## src/rtl/spm_boot_loader.sv

```systemverilog
// Streams a length-prefixed, XOR-checksummed byte image into SPM words, then enables the CPU.
// Latency: one WRITE cycle per 4 payload bytes; cpu_en rises the cycle the checksum byte is accepted.
// Backpressure: rx_ready is high only in LEN0/LEN1/DATA/CSUM; a byte offered during WRITE waits one cycle.
module spm_boot_loader #(
    parameter logic [29:0] BASE_ADDR = 30'd0,
    parameter int          MAX_WORDS = 1024
) (
    input  logic        clk,
    input  logic        reset,
    input  logic [7:0]  rx_data,
    input  logic        rx_valid,
    output logic        rx_ready,
    input  logic        restart,
    output logic [29:0] test_spm_addr,
    output logic        test_spm_as_,
    output logic        test_spm_rw,
    output logic [31:0] test_spm_wr_data,
    output logic        cpu_en,
    output logic        load_err
);

    localparam logic [31:0] MAX_W = 32'(MAX_WORDS);

    typedef enum logic [2:0] {
        IDLE,
        LEN0,
        LEN1,
        DATA,
        WRITE,
        CSUM,
        DONE,
        ERR
    } state_t;

    state_t      state_q, state_d;
    logic [15:0] count_q;
    logic [15:0] index_q;
    logic [7:0]  xor_q;
    logic [31:0] word_q;
    logic [1:0]  byte_q;
    logic        cpu_en_q;

    logic        xfer;
    logic        clear;
    logic [15:0] len_word;
    logic [15:0] index_nxt;

    assign xfer      = rx_valid && rx_ready;
    assign len_word  = {rx_data, count_q[7:0]};
    assign index_nxt = index_q + 16'd1;
    assign clear     = restart && ((state_q == DONE) || (state_q == ERR));

    always_ff @(posedge clk or negedge reset) begin
        if (!reset) begin
            state_q <= IDLE;
        end else begin
            state_q <= state_d;
        end
    end

    always_comb begin
        state_d          = state_q;
        rx_ready         = 1'b0;
        test_spm_as_     = 1'b1;
        test_spm_rw      = 1'b0;
        test_spm_addr    = 30'd0;
        test_spm_wr_data = 32'd0;
        case (state_q)
            IDLE: state_d = LEN0;
            LEN0: begin
                rx_ready = 1'b1;
                if (rx_valid) state_d = LEN1;
            end
            LEN1: begin
                rx_ready = 1'b1;
                if (rx_valid) begin
                    if ({16'd0, len_word} > MAX_W) state_d = ERR;
                    else if (len_word == 16'd0)    state_d = CSUM;
                    else                           state_d = DATA;
                end
            end
            DATA: begin
                rx_ready = 1'b1;
                if (rx_valid && (byte_q == 2'd3)) state_d = WRITE;
            end
            WRITE: begin
                test_spm_as_     = 1'b0;
                test_spm_rw      = 1'b1;
                test_spm_addr    = BASE_ADDR + {14'd0, index_q};
                test_spm_wr_data = word_q;
                state_d          = (index_nxt == count_q) ? CSUM : DATA;
            end
            CSUM: begin
                rx_ready = 1'b1;
                if (rx_valid) state_d = (rx_data == xor_q) ? DONE : ERR;
            end
            DONE: if (restart) state_d = IDLE;
            ERR:  if (restart) state_d = IDLE;
            default: state_d = IDLE;
        endcase
    end

    // Bytes are shifted in from the top so byte k lands at [8k+7:8k] after four transfers.
    always_ff @(posedge clk or negedge reset) begin
        if (!reset) begin
            count_q  <= 16'd0;
            index_q  <= 16'd0;
            xor_q    <= 8'd0;
            word_q   <= 32'd0;
            byte_q   <= 2'd0;
            cpu_en_q <= 1'b0;
        end else begin
            cpu_en_q <= (state_d == DONE);
            if (clear) begin
                count_q <= 16'd0;
                index_q <= 16'd0;
                xor_q   <= 8'd0;
                word_q  <= 32'd0;
                byte_q  <= 2'd0;
            end else begin
                case (state_q)
                    LEN0: if (xfer) count_q <= {8'd0, rx_data};
                    LEN1: if (xfer) count_q <= len_word;
                    DATA: begin
                        if (xfer) begin
                            word_q <= {rx_data, word_q[31:8]};
                            byte_q <= byte_q + 2'd1;
                            xor_q  <= xor_q ^ rx_data;
                        end
                    end
                    WRITE: index_q <= index_nxt;
                    default: ;
                endcase
            end
        end
    end

    assign cpu_en   = cpu_en_q;
    assign load_err = (state_q == ERR);

endmodule

```

## config.mk

```make
export PLATFORM = ihp-sg13g2
export DESIGN_NAME = spm_boot_loader
export DESIGN_NICKNAME = d
export VERILOG_FILES = /design/src/rtl/spm_boot_loader.sv
export SDC_FILE = /design/constraint.sdc
export NUM_CORES = 1
export LEC_CHECK = 0
export ABC_AREA = 1
export BUFFER_PORTS_ARGS = -buffer_cell sg13g2_buf_2
export CORE_AREA = 18 18 220 143
export DETAILED_ROUTE_END_ITERATION = 6
export DIE_AREA = 0 0 238 161
export PLACE_DENSITY = 0.6
export SLEW_MARGIN = 10
export SYNTH_ARGS = -nofsm -noshare
export SYNTH_HDL_FRONTEND = slang
export SYNTH_SLANG_ARGS = --single-unit
```

## constraint.sdc

```tcl
create_clock -name clk -period 1.7 [get_ports clk]
set_clock_uncertainty 0.05 [all_clocks]
set_input_delay 0.085 -clock clk [delete_from_list [all_inputs] [get_ports clk]]
set_output_delay 0.085 -clock clk [all_outputs]
set_load 0.03 [all_outputs]
```

# ---- Word level (Yosys, flattened, before mapping)
# Cells that the tools add are included.
dict set report classes {
  addsub 2
  magnitude_cmp 1
  eq_ne 14
  muxes 30
  n_bitwise 1
  n_reduce_logical 16
}
# operator count
set ops {}
lappend ops {{$mux W32} 4}
lappend ops {{$mux W16} 6}
lappend ops {{$pmux W16 S2} 1}
lappend ops {{$mux W3} 8}
lappend ops {{$mux W8} 3}
lappend ops {{$pmux W3 S7} 1}
lappend ops {{$add A16 B1 Y16 const B} 1}
lappend ops {{$eq A16 B16 Y1} 1}
lappend ops {{$gt A16 B11 Y1 const B} 1}
lappend ops {{$logic_not A16 Y1} 1}
lappend ops {{$eq A3 B3 Y1 const B} 5}
lappend ops {{$eq A8 B8 Y1} 1}
lappend ops {{$reduce_bool A2 Y1} 4}
lappend ops {{$xor A8 B8 Y8} 1}
lappend ops {{$eq A3 B2 Y1 const B} 2}
lappend ops {{$mux W2} 3}
lappend ops {{$ne A3 B3 Y1 const B} 2}
lappend ops {{$reduce_and A3 Y1} 2}
lappend ops {{$mux W1} 4}
lappend ops {{$reduce_or A4 Y1} 1}
lappend ops {{$eq A3 B1 Y1 const B} 1}
lappend ops {{$logic_and A1 B1 Y1} 3}
lappend ops {{$logic_not A3 Y1} 1}
lappend ops {{$reduce_bool A3 Y1} 1}
lappend ops {{6 further kinds} 6}
dict set report word_totals {
  regBits 78
  input_bits 12
}

# ---- Longest topological paths before layout
# Gate-level depths: netlist of run 1.
dict set report depth {
  ltp_word 7
  ltp_mapped 22
  depth_no_buf 21
}

# ---- Worst setup path before layout of run 1
# No wires, ideal clock.
dict set report synth_timing {
  path_kind {flip-flop to flip-flop}
  startpoint {register index_q[0]}
  endpoint {register cpu_en_q (netlist: cpu_en)}
  arrival_time_ns 1.591
  path_slack_ns -0.060
  path_stages_with_launch 17
  synth_period_minus_slack_ns 1.760
  path_cell_list {dfrbpq_1 > buf_8 > nand3_1 > buf_4 > nor3_2 > nand4_1 > buf_4 > nor3_2 > nand3_1 > nor2_1 > nand2_2 > nand2_2 > xnor2_1 > nor2b_2 > nand4_1 > nand2_2 > nor2b_2}
}
dict set report synth_via {
  elab_chain_len 5
}
# element line_no
set synth_lines {}
lappend synth_lines {{start: declaration} 37} ;# logic [15:0] index_q;
lappend synth_lines {{start signal: assignment} 131} ;# WRITE: index_q <= index_nxt;
lappend synth_lines {{$add A16 B1 Y16} 50} ;# assign index_nxt = index_q + 16'd1;
lappend synth_lines {{$eq A16 B16 Y1} 91} ;# state_d = (index_nxt == count_q) ? CSUM : DATA;
lappend synth_lines {{$mux W3} 91}
lappend synth_lines {{$pmux W3 S7} 68} ;# case (state_q)
lappend synth_lines {{via state_d[2]} 35} ;# state_t state_q, state_d;
lappend synth_lines {{$eq A3 B3 Y1} 113} ;# cpu_en_q <= (state_d == DONE);
lappend synth_lines {{end signal: assignment} 113}
lappend synth_lines {{end: declaration} 41} ;# logic cpu_en_q;
# The timed path passes the listed nets, and every way through them passes these cells.
# A chain may end at the register's enable or synchronous reset.

# ---- Final worst setup path of run 1
dict set report layout_timing {
  startpoint {register index_q[1]}
  endpoint {register cpu_en_q (netlist: cpu_en)}
}
# Same word-level chain as after synthesis.

==> out/summary.txt, run 1 <==
Site Rows -> 32
r2r setup slk -> -150 ps
fraction of layout cells with a size suffix above 1 -> 15.9%
synth cell count leaders -> 91 x inv_1, 83 x nand2_1, 78 x dfrbpq_1
DRC viols -> 0
Layout area overhead -> 25.0%
Final Max Slew Viols -> 0
Core Box Area -> 24400 um2
element type at the critical path start -> flip-flop
DPL Wire Length -> 13300 um
mapped cell area -> 7750 um2
failing checks -> max-fanout violations, negative setup slack
Worst VDD drop -> 19200 uV
worst setup margin -> -149 ps
slowest stage delay, CP -> 180 ps
Top Ports -> 79
n_diodes -> 0
Pre-Repair DR Iteration Count -> 4
CTS root buf -> buf_8
I/O Buffers -> 64
register area share after synthesis -> 49.3%
Worst Path Buf+Inv -> 2
max_slew headroom -> 84.7%
Non-Filler Instances -> 712
Synth Area per Inst -> 13.9 um2
clock tree sinks -> 78
Tap Cells -> 0
initial antenna violation count -> 0
largest cells by area after synthesis -> dfrbpq_1 49%, o21ai_1 8.9%, nand2_1 7.8%
min Tclk post-route -> 1850 ps
critical path depth in cells -> 14
total wire length -> 16700 um
first-pass GRT wire length -> 26500 um
Initial Util -> 31.8%
Worst-path clk slew -> 30 ps
Post-Place Worst Slack -> -159 ps
critical-path maximum fanout -> 4
Worst Setup SP -> index_q[1]$_DFFE_PN0P_
endpoints failing setup -> 3
Iter 0 DRT Violations -> 128
nets@finish -> 724
Static Leak -> 972 nW
Data required, critical path -> 1820 ps
max-fanout violation count -> 1
largest net degree at the start of global routing -> 17
Hold Path Class -> input pin to flip-flop
most common cell in the netlist -> inv_1
R2R depth -> 14
CTS tree -> built
vias in the first global route -> 4186
r2r endpoint -> cpu_en$_DFF_PN0_
post-route setup TNS -> -272 ps
post-route ant nets -> 0
latest clock arrival within the worst-skew pair -> 290 ps
Critical-path top delay cell -> dfrbpq_1
main flop type after synthesis -> dfrbpq_1
Avg WL per Cell -> 23.4 um
biggest area consumer among synthesized cells -> dfrbpq_1
routed vias -> 3876
status -> finished, violations left
Max clock buf depth -> 2
CP arrival -> 1970 ps
kind of end point of the critical path -> flip-flop
GRT overflow -> 0
Die ar. -> 38300 um2
fin crit share -> 109%
fmax -> 541 MHz
Placer Congestion -> 0.489
FF-to-FF Start -> index_q[1]$_DFFE_PN0P_
Setup CP Type -> flip-flop to flip-flop
worst-path cell chain -> nand3_1 > nor3_2 > nand4_1 > buf_1 > nor3_2 > nand3_1 > buf_4 > nor3_2 > nand2_2 > nand2_2 > xor2_1 > nand4_1 > nand2_2 > nor2b_2
Synth top area share -> 49.3%
RSZ-0062 raised after global routing -> true
synthesized flop and latch total -> 78
vias per cell -> 5.44
Ys Warns -> 1
Util after Layout -> 39.7%
Num CTS Buffers -> 17
Unique masters post-synth -> 25
dpl cells -> 680
Pwr Density -> 831 nW/um2
All-Layer GR Usage -> 5.90%
Largest delay share family, worst path -> simple AND/OR/NAND/NOR gates
Hold Fails Final Rpt -> 0
max_cap viols -> 0
actual slew at the worst max-slew pin -> 384 ps
die height -> 161 um
H-tree levels -> 4
CP Capture Point -> cpu_en$_DFF_PN0_
DIE WIDTH -> 238 um
Synth Instances -> 559
==> where the power goes <==
part | internal (mW) | switching [mW] | total, mW
logic | 0.809 | 1.34 | 2.14
registers | 3.62 | 0.278 | 3.90
clock network | 1.41 | 0.596 | 2.01
==> layer usage <==
layer / vias up / routed length (um) / GRT usage (%)
Metal5: - / 0 / 0
Metal4: 0 / 238 / 0
Metal3: 46 / 8190 / 10.7
Metal2: 1729 / 8250 / 13.2
Metal1: 2101 / - / -
==> worst min path at each step <==
stage | start | end | depth (start not counted)
finish | rx_valid | state_q[1]$_DFF_PN0_ | 4
global route | rx_valid | state_q[1]$_DFF_PN0_ | 4
CTS | reset | word_q[20]$_DFFE_PN0P_ | 1
detailed placement | word_q[15]$_DFFE_PN0P_ | word_q[15]$_DFFE_PN0P_ | 2
global placement | word_q[13]$_DFFE_PN0P_ | word_q[5]$_DFFE_PN0P_ | 2
floorplan | reset | byte_q[0]$_DFFE_PN0P_ | 0
==> worst reg2reg max path, stage by stage (launching register included) <==
cell and delay [ps]:
dfrbpq_1 180, nand3_1 150, nor3_2 120, nand4_1 150
buf_1 110, nor3_2 100, nand3_1 90, buf_4 100
nor3_2 100, nand2_2 90, nand2_2 60, xor2_1 120
nand4_1 150, nand2_2 50, nor2b_2 100
==> placed cells by master, fill, tap and decap left out, types with 9 or more instances in the layout <==
master / synthesis / layout
buf_1: 37 / 76
buf_16: 0 / 16
buf_2: 0 / 74
dfrbpq_1: 78 / 78
dlygate4sd3_1: 0 / 9
inv_1: 91 / 92
nand2_1: 83 / 81
nand2_2: 9 / 11
nand3_1: 45 / 45
nand4_1: 13 / 13
nor2_1: 70 / 69
nor3_1: 9 / 9
o21ai_1: 76 / 76
tielo: 1 / 14
xnor2_1: 10 / 10
xor2_1: 10 / 10
==> sequential cells by signal (all words and copies together) (netlist names) <==
name	count
cpu_en	1
word_q	32
index_q	16
state_q	3
count_q	16
byte_q	2
xor_q	8
==> cell families (layout without fill, tap and decap cells) <==
group                  Yosys count  after routing  synth area share (%)
AO/OA/AOI/OAI                   84             84                  10.0
XOR/XNOR                        20             20                  3.75
buffers and inverters          132            272                  10.8
flip-flops                      78             78                  49.3
other                            1             14                0.0937
AND/OR/NAND/NOR                244            244                  26.0
==> metrics by stage <==
stage / instance area, um2 / hold WS (ps) / power, mW
6_report: 9690 / 90.5 / 8.05
5_1_grt: 9690 / 88.6 / 8.50
3_3_place_gp: 8730 / 228 / 5.95
4_1_cts: 9640 / 4.66 / 8.07
3_5_place_dp: 8730 / 234 / 6.02
2_1_floorplan: 7840 / 132 / 5.35
==> what timing repair did <==
item                                    CTS  global route
resized for setup                         1             5
endpoints found under the hold margin    16             1
endpoints found under the setup margin    3            11
hold buffers                              8             1
pin swaps                                 4             1
setup buffers                             2             2
==> layout make-up <==
cell class	count	area (um2)
Timing Repair Buffer	162	1410
Multi-Input combinational cell	348	3090
Inverter	91	497
Tie cell	14	102
Clock buffer	17	749
Sequential cell	78	3820
Clock inverter	2	10.9
Fill cell	1538	14700
No activity file was read; power rests on OpenSTA's default activity.
==> run 2: changes to the inputs <==
--- a/config.mk
+++ b/config.mk
@@ -7,10 +7,10 @@
 export LEC_CHECK = 0
 export ABC_AREA = 1
 export BUFFER_PORTS_ARGS = -buffer_cell sg13g2_buf_2
-export CORE_AREA = 18 18 220 143
+export CORE_AREA = 18 18 179 118
 export DETAILED_ROUTE_END_ITERATION = 6
-export DIE_AREA = 0 0 238 161
-export PLACE_DENSITY = 0.6
+export DIE_AREA = 0 0 197 136
+export PLACE_DENSITY = 0.85
 export SLEW_MARGIN = 10
 export SYNTH_ARGS = -nofsm -noshare
 export SYNTH_HDL_FRONTEND = slang
==> constraint.sdc (replaced) <==
create_clock -name clk -period 1.69 [get_ports clk]
set_clock_uncertainty 0.05 [all_clocks]
set_input_delay 0.0845 -clock clk [delete_from_list [all_inputs] [get_ports clk]]
set_output_delay 0.0845 -clock clk [all_outputs]
set_load 0.03 [all_outputs]
==> out/summary.txt, run 2 (synthesis results as in run 1) <==
nets@finish -> 719 (-0.69%)
R2R depth -> 15 (+1)
number of flip-flops under the largest register name -> 32 (unchanged)
Avg WL per Cell -> 24.2 um (+3.2%)
status -> finished, violations left
hold path cells -> 4 (unchanged)
die height -> 136 um (-16%)
DRC viols -> 0 (unchanged)
Util after Layout -> 61.6% (+22 points)
Layout area overhead -> 25.2%
initial antenna violation count -> 0 (unchanged)
fin crit share -> 114% (+4.8 points)
routed vias -> 4096 (+5.7%)
Max clock buf depth -> 2 (unchanged)
CP arrival -> 2050 ps (+80 ps)
Top Ports -> 79 (unchanged)
Metal2 Wirelength -> 8920 um (+8.1%)
Worst-path clk slew -> 30 ps (about the same)
critical-path maximum fanout -> 4 (unchanged)
CTS tree -> built
Tap Cells -> 0 (unchanged)
vias per cell -> 5.79 (+6.4%)
I/O Buffers -> 64 (unchanged)
RSZ-0062 raised after global routing -> true
H-tree levels -> 4 (unchanged)
Initial Util -> 49.2% (+17 points)
Hold Fails Final Rpt -> 0 (unchanged)
Setup CP Type -> flip-flop to flip-flop
top flop regs -> word_q (32), count_q (16), index_q (16)
DPL Wire Length -> 12900 um (-2.8%)
Data required, critical path -> 1820 ps (about the same)
vias in the first global route -> 4165 (-0.50%)
WL Metal3 -> 7390 um (-9.8%)
Placer Congestion -> 0.512 (+4.7%)
min Tclk post-route -> 1920 ps (+70.4 ps)
clock tree sinks -> 78 (unchanged)
Final Max Slew Viols -> 0 (unchanged)
failing checks -> max-fanout violations, negative setup slack
GRT overflow -> 0 (unchanged)
dpl cells -> 671 (-1.3%)
Die ar. -> 26800 um2 (-30%)
fraction of layout cells with a size suffix above 1 -> 17.3% (+1.4 points)
actual slew at the worst max-slew pin -> 373 ps (-11.4 ps)
post-route ant nets -> 0 (unchanged)
worst setup margin -> -229 ps (-80.4 ps)
Non-Filler Instances -> 707 (-0.70%)
element type at the critical path start -> flip-flop
kind of end point of the critical path -> flip-flop
most common cell after layout, fill and taps aside -> inv_1
endpoints failing setup -> 3 (unchanged)
worst hold margin -> 82.4 ps (-8.04 ps)
Biggest register -> word_q
max_cap viols -> 0 (unchanged)
Pwr Density -> 845 nW/um2 (+1.7%)
Static Leak -> 448 nW (-54%)
post-route setup TNS -> -537 ps (-265 ps)
Iter 0 DRT Violations -> 256 (+100%)
# fillers -> 790 (-49%)
Worst VDD drop -> 9570 uV (-50%)
Core Box Area -> 15800 um2 (-35%)
latest clock arrival within the worst-skew pair -> 290 ps (about the same)
register area -> 3820 um2 (unchanged)
Pre-Repair DR Iteration Count -> 4 (unchanged)
max-fanout violation count -> 1 (unchanged)
Multi-input gate area -> 3120 um2 (+0.82%)
max_slew headroom -> 85.1% (+0.45 points)
fmax -> 521 MHz (-3.7%)
Site Rows -> 26 (-19%)
first-pass GRT wire length -> 26900 um (+1.5%)
most frequent cells in the layout -> 91 x inv_1, 78 x dfrbpq_1, 76 x o21ai_1
DR WL Metal4 -> 791 um (+230%)
Pwr Total -> 8.19 mW (+1.8%)
CTS root buf -> buf_8
Num CTS Buffers -> 17 (unchanged)
DIE WIDTH -> 197 um (-17%)
n_diodes -> 0 (unchanged)
Hold Path Class -> input pin to flip-flop
total wire length -> 17100 um (+2.5%)
All-Layer GR Usage -> 8.79% (+2.9 points)
largest net degree at the start of global routing -> 17 (unchanged)
[run 2: power by group]
| group | total, mW | switching, mW | internal, mW |
|---|---|---|---|
| Clock | 2.01 | 0.596 | 1.42 |
| Combinational | 2.22 | 1.40 | 0.826 |
| Sequential | 3.96 | 0.314 | 3.64 |
[run 2: worst paths after layout]
check	start	end	slack (ps)
max in group asynchronous	reset	count_q[10]$_DFFE_PN0P_	650
hold / removal	rx_valid	state_q[1]$_DFF_PN0_	80
hold reg to reg	word_q[16]$_DFFE_PN0P_	word_q[8]$_DFFE_PN0P_	240
setup / recovery	index_q[2]$_DFFE_PN0P_	cpu_en$_DFF_PN0_	-230
min in group asynchronous	reset	xor_q[6]$_DFFE_PN0P_	310
setup reg to reg	index_q[2]$_DFFE_PN0P_	cpu_en$_DFF_PN0_	-230
[run 2: per-stage QoR]
step / setup slack, ps / instance area, um2
6_report: -229 / 9700
5_1_grt: -401 / 9700
4_1_cts: -234 / 9680
3_5_place_dp: -227 / 8670
3_3_place_gp: -58.3 / 8670
2_1_floorplan: -70.3 / 7840
[run 2: worst max-delay path, stage by stage (launching register included)]
cell      delay [ps]
dfrbpq_1         180
nand3_1          130
nor3_2           130
nand4_1          190
buf_2            150
buf_1             70
o21ai_1          110
nand2_2          100
xor2_1            90
nand2_1           70
nor2_2            60
nand3_1           90
nor2b_2           90
nand4_1          130
nand2_2           50
nor2b_2          100
[run 2: area by class of cell]
class,instances,area share [%]
Sequential cell,78,39.4
Multi-Input combinational cell,348,32.1
Timing Repair Buffer,157,14.5
Clock buffer,17,7.72
Inverter,91,5.14
Tie cell,14,1.05
Clock inverter,2,0.112
[run 2: repair_timing]
action	in CTS	in global routing
endpoints found under the setup margin	3	41
hold buffers	9	0
resized for setup	5	12
gates cloned	0	0
setup buffers	13	4
pin swaps	7	10
hold endpoints to repair	23	0
[run 2: routing by layer]
metal / GRT usage, % / up-vias / part of all wire [%]
Metal1: - / 2092 / -
Metal2: 22.8 / 1864 / 52
Metal3: 13.5 / 140 / 43
Metal4: 0.122 / 0 / 4.6
Metal5: 0 / - / 0
==> run 3: changes to the inputs <==
--- a/config.mk
+++ b/config.mk
@@ -11,6 +11,7 @@
 export DETAILED_ROUTE_END_ITERATION = 6
 export DIE_AREA = 0 0 197 136
 export PLACE_DENSITY = 0.85
+export RECOVER_POWER = 25
 export SLEW_MARGIN = 10
 export SYNTH_ARGS = -nofsm -noshare
 export SYNTH_HDL_FRONTEND = slang
==> out/summary.txt, run 3 (synthesis results as in run 1) <==
Core Box Area -> 15800 um2 (unchanged)
Iter 0 DRT Violations -> 235 (-8.2%)
CTS root buf -> buf_8
Metal2 Use GR -> 22.8% (unchanged)
Initial Util -> 49.2% (unchanged)
r2r setup slk -> -230 ps (about the same)
Pre-Repair DR Iteration Count -> 4 (unchanged)
max_cap viols -> 0 (unchanged)
fin crit share -> 114% (about the same)
fraction of layout cells with a size suffix above 1 -> 16.7% (-0.57 points)
status -> finished, violations left
vias in the first global route -> 4165 (unchanged)
Die ar. -> 26800 um2 (unchanged)
Hold Crit Start -> rx_valid
Worst Path Buf+Inv -> 2 (unchanged)
R2R depth -> 15 (unchanged)
Worst-path clk slew -> 30 ps (about the same)
Data required, critical path -> 1810 ps (about the same)
Top Ports -> 79 (unchanged)
number of flip-flops under the largest register name -> 32 (unchanged)
critical-path maximum fanout -> 4 (unchanged)
Setup CP Type -> flip-flop to flip-flop
Worst VDD drop -> 9590 uV (+0.19%)
die height -> 136 um (unchanged)
Tap Cells -> 0 (unchanged)
worst-path cell chain -> nand3_1 > nor3_2 > nand4_1 > buf_2 > buf_1 > o21ai_1 > nand2_2 > xor2_1 > nand2_1 > nor2_2 > nand3_1 > nor2b_2 > nand4_1 > nand2_2 > nor2b_2
# fillers -> 794 (+0.51%)
H-tree levels -> 4 (unchanged)
max-fanout violation count -> 1 (unchanged)
vias per cell -> 5.80 (+0.15%)
dpl cells -> 671 (unchanged)
Multi-input gate area -> 3120 um2 (unchanged)
grt Metal4 use -> 0.122% (unchanged)
actual slew at the worst max-slew pin -> 375 ps (+1.88 ps)
top flop regs -> word_q (32), count_q (16), index_q (16)
fmax -> 521 MHz (about the same)
post-route ant nets -> 0 (unchanged)
Avg WL per Cell -> 24.2 um (about the same)
element type at the critical path start -> flip-flop
All-Layer GR Usage -> 8.79% (unchanged)
I/O Buffers -> 64 (unchanged)
latest clock arrival within the worst-skew pair -> 300 ps (about the same)
DPL Wire Length -> 12900 um (unchanged)
Site Rows -> 26 (unchanged)
Largest delay share family, worst path -> simple AND/OR/NAND/NOR gates
min Tclk post-route -> 1920 ps (+1.84 ps)
Non-Filler Instances -> 707 (unchanged)
Num CTS Buffers -> 17 (unchanged)
register area -> 3820 um2 (unchanged)
kind of end point of the critical path -> flip-flop
Hold Path Class -> input pin to flip-flop
initial antenna violation count -> 0 (unchanged)
max_slew headroom -> 85.1% (about the same)
CP arrival -> 2040 ps (about the same)
GR peak layer -> Metal2
Placer Congestion -> 0.512 (unchanged)
FF-to-FF Start -> index_q[2]$_DFFE_PN0P_
most common cell after layout, fill and taps aside -> inv_1
hold path cells -> 4 (unchanged)
Static Leak -> 448 nW (about the same)
Layout area overhead -> 25.1% (about the same)
Biggest register -> word_q
CTS tree -> built
r2r endpoint -> cpu_en$_DFF_PN0_
Pwr Total -> 8.19 mW (about the same)
GR Layer Usage Metal3 -> 13.5% (unchanged)
worst setup margin -> -231 ps (-1.84 ps)
n_diodes -> 0 (unchanged)
Hold Fails Final Rpt -> 0 (unchanged)
most frequent cells in the layout -> 91 x inv_1, 78 x dfrbpq_1, 76 x o21ai_1
GRT overflow -> 0 (unchanged)
slowest stage delay, CP -> 190 ps (about the same)
Max clock buf depth -> 2 (unchanged)
Critical-path top delay cell -> nand4_1
nets@finish -> 719 (unchanged)
endpoints failing setup -> 3 (unchanged)
Final Max Slew Viols -> 0 (unchanged)
clock tree sinks -> 78 (unchanged)
failing checks -> max-fanout violations, negative setup slack
Pwr Density -> 845 nW/um2 (about the same)
routed vias -> 4102 (+0.15%)
DRC viols -> 0 (unchanged)
total wire length -> 17100 um (about the same)
RSZ-0062 raised after global routing -> true
hold path endpoint -> state_q[1]$_DFF_PN0_
DIE WIDTH -> 197 um (unchanged)
largest net degree at the start of global routing -> 17 (unchanged)
first-pass GRT wire length -> 26900 um (unchanged)
[run 3: changes by cell type in the layout (fill, tap and decap cells not counted)]
cell | before | now
buf_2 | 74 | 70
buf_1 | 70 | 74
[run 3: final cells by class]
cell class,count,area share (%)
Tie cell,14,1.05
Timing Repair Buffer,157,14.4
Inverter,91,5.15
Clock inverter,2,0.112
Sequential cell,78,39.4
Multi-Input combinational cell,348,32.2
Clock buffer,17,7.73
[run 3: through the flow]
| stage | utilization (%) | setup TNS [ps] | setup slack [ps] | area [um2] | hold slack, ps |
|---|---|---|---|---|---|
| 6_report | 61.5 | -542 | -231 | 9690 | 82.3 |
| 5_1_grt | 61.5 | -1150 | -401 | 9690 | 99.4 |
| 4_1_cts | 61.5 | -712 | -234 | 9680 | 64.9 |
| 3_5_place_dp | 55.1 | -499 | -227 | 8670 | 232 |
| 3_3_place_gp | 55.1 | -58.3 | -58.3 | 8670 | 227 |
| 2_1_floorplan | - | -70.3 | -70.3 | 7840 | 132 |
[run 3: how the worst max path moves through the flow]
| stage | start | to | slack, ps | depth (start not counted) |
|---|---|---|---|---|
| 6_report | index_q[2]$_DFFE_PN0P_ | cpu_en$_DFF_PN0_ | -230 | 15 |
| 5_1_grt | index_q[1]$_DFFE_PN0P_ | cpu_en$_DFF_PN0_ | -400 | 17 |
| 4_1_cts | index_q[1]$_DFFE_PN0P_ | cpu_en$_DFF_PN0_ | -230 | 17 |
| 3_5_place_dp | index_q[0]$_DFFE_PN0P_ | cpu_en$_DFF_PN0_ | -230 | 17 |
| 3_3_place_gp | index_q[0]$_DFFE_PN0P_ | cpu_en$_DFF_PN0_ | -60 | 15 |
| 2_1_floorplan | index_q[0]$_DFFE_PN0P_ | cpu_en$_DFF_PN0_ | -70 | 16 |
[run 3: repair_timing]
action / CTS / global route
endpoints found under the setup margin: 3 / 41
hold endpoints to repair: 23 / 0
resized for setup: 5 / 12
pin swaps: 7 / 10
setup buffers: 13 / 4
hold buffers: 9 / 0
[run 3: worst reg2reg max path, stage by stage (launching register included)]
cell and delay (ps):
dfrbpq_1 180, nand3_1 130, nor3_2 120, nand4_1 190, buf_2 150, buf_1 70, o21ai_1 110, nand2_2 100
xor2_1 90, nand2_1 70, nor2_2 60, nand3_1 90, nor2b_2 90, nand4_1 130, nand2_2 50, nor2b_2 100
[run 3: power by group]
group / switching, mW / total (mW) / internal, mW
combinational: 1.40 / 2.22 / 0.824
clock: 0.598 / 2.02 / 1.42
sequential: 0.313 / 3.95 / 3.64
total: 2.31 / 8.19 / 5.88
[run 3: layer usage]
layer | routed length (um) | vias to the layer above
Metal5 | 25 | -
Metal2 | 8860 | 1860
Metal3 | 7400 | 149
Metal4 | 819 | 2
Metal1 | - | 2091
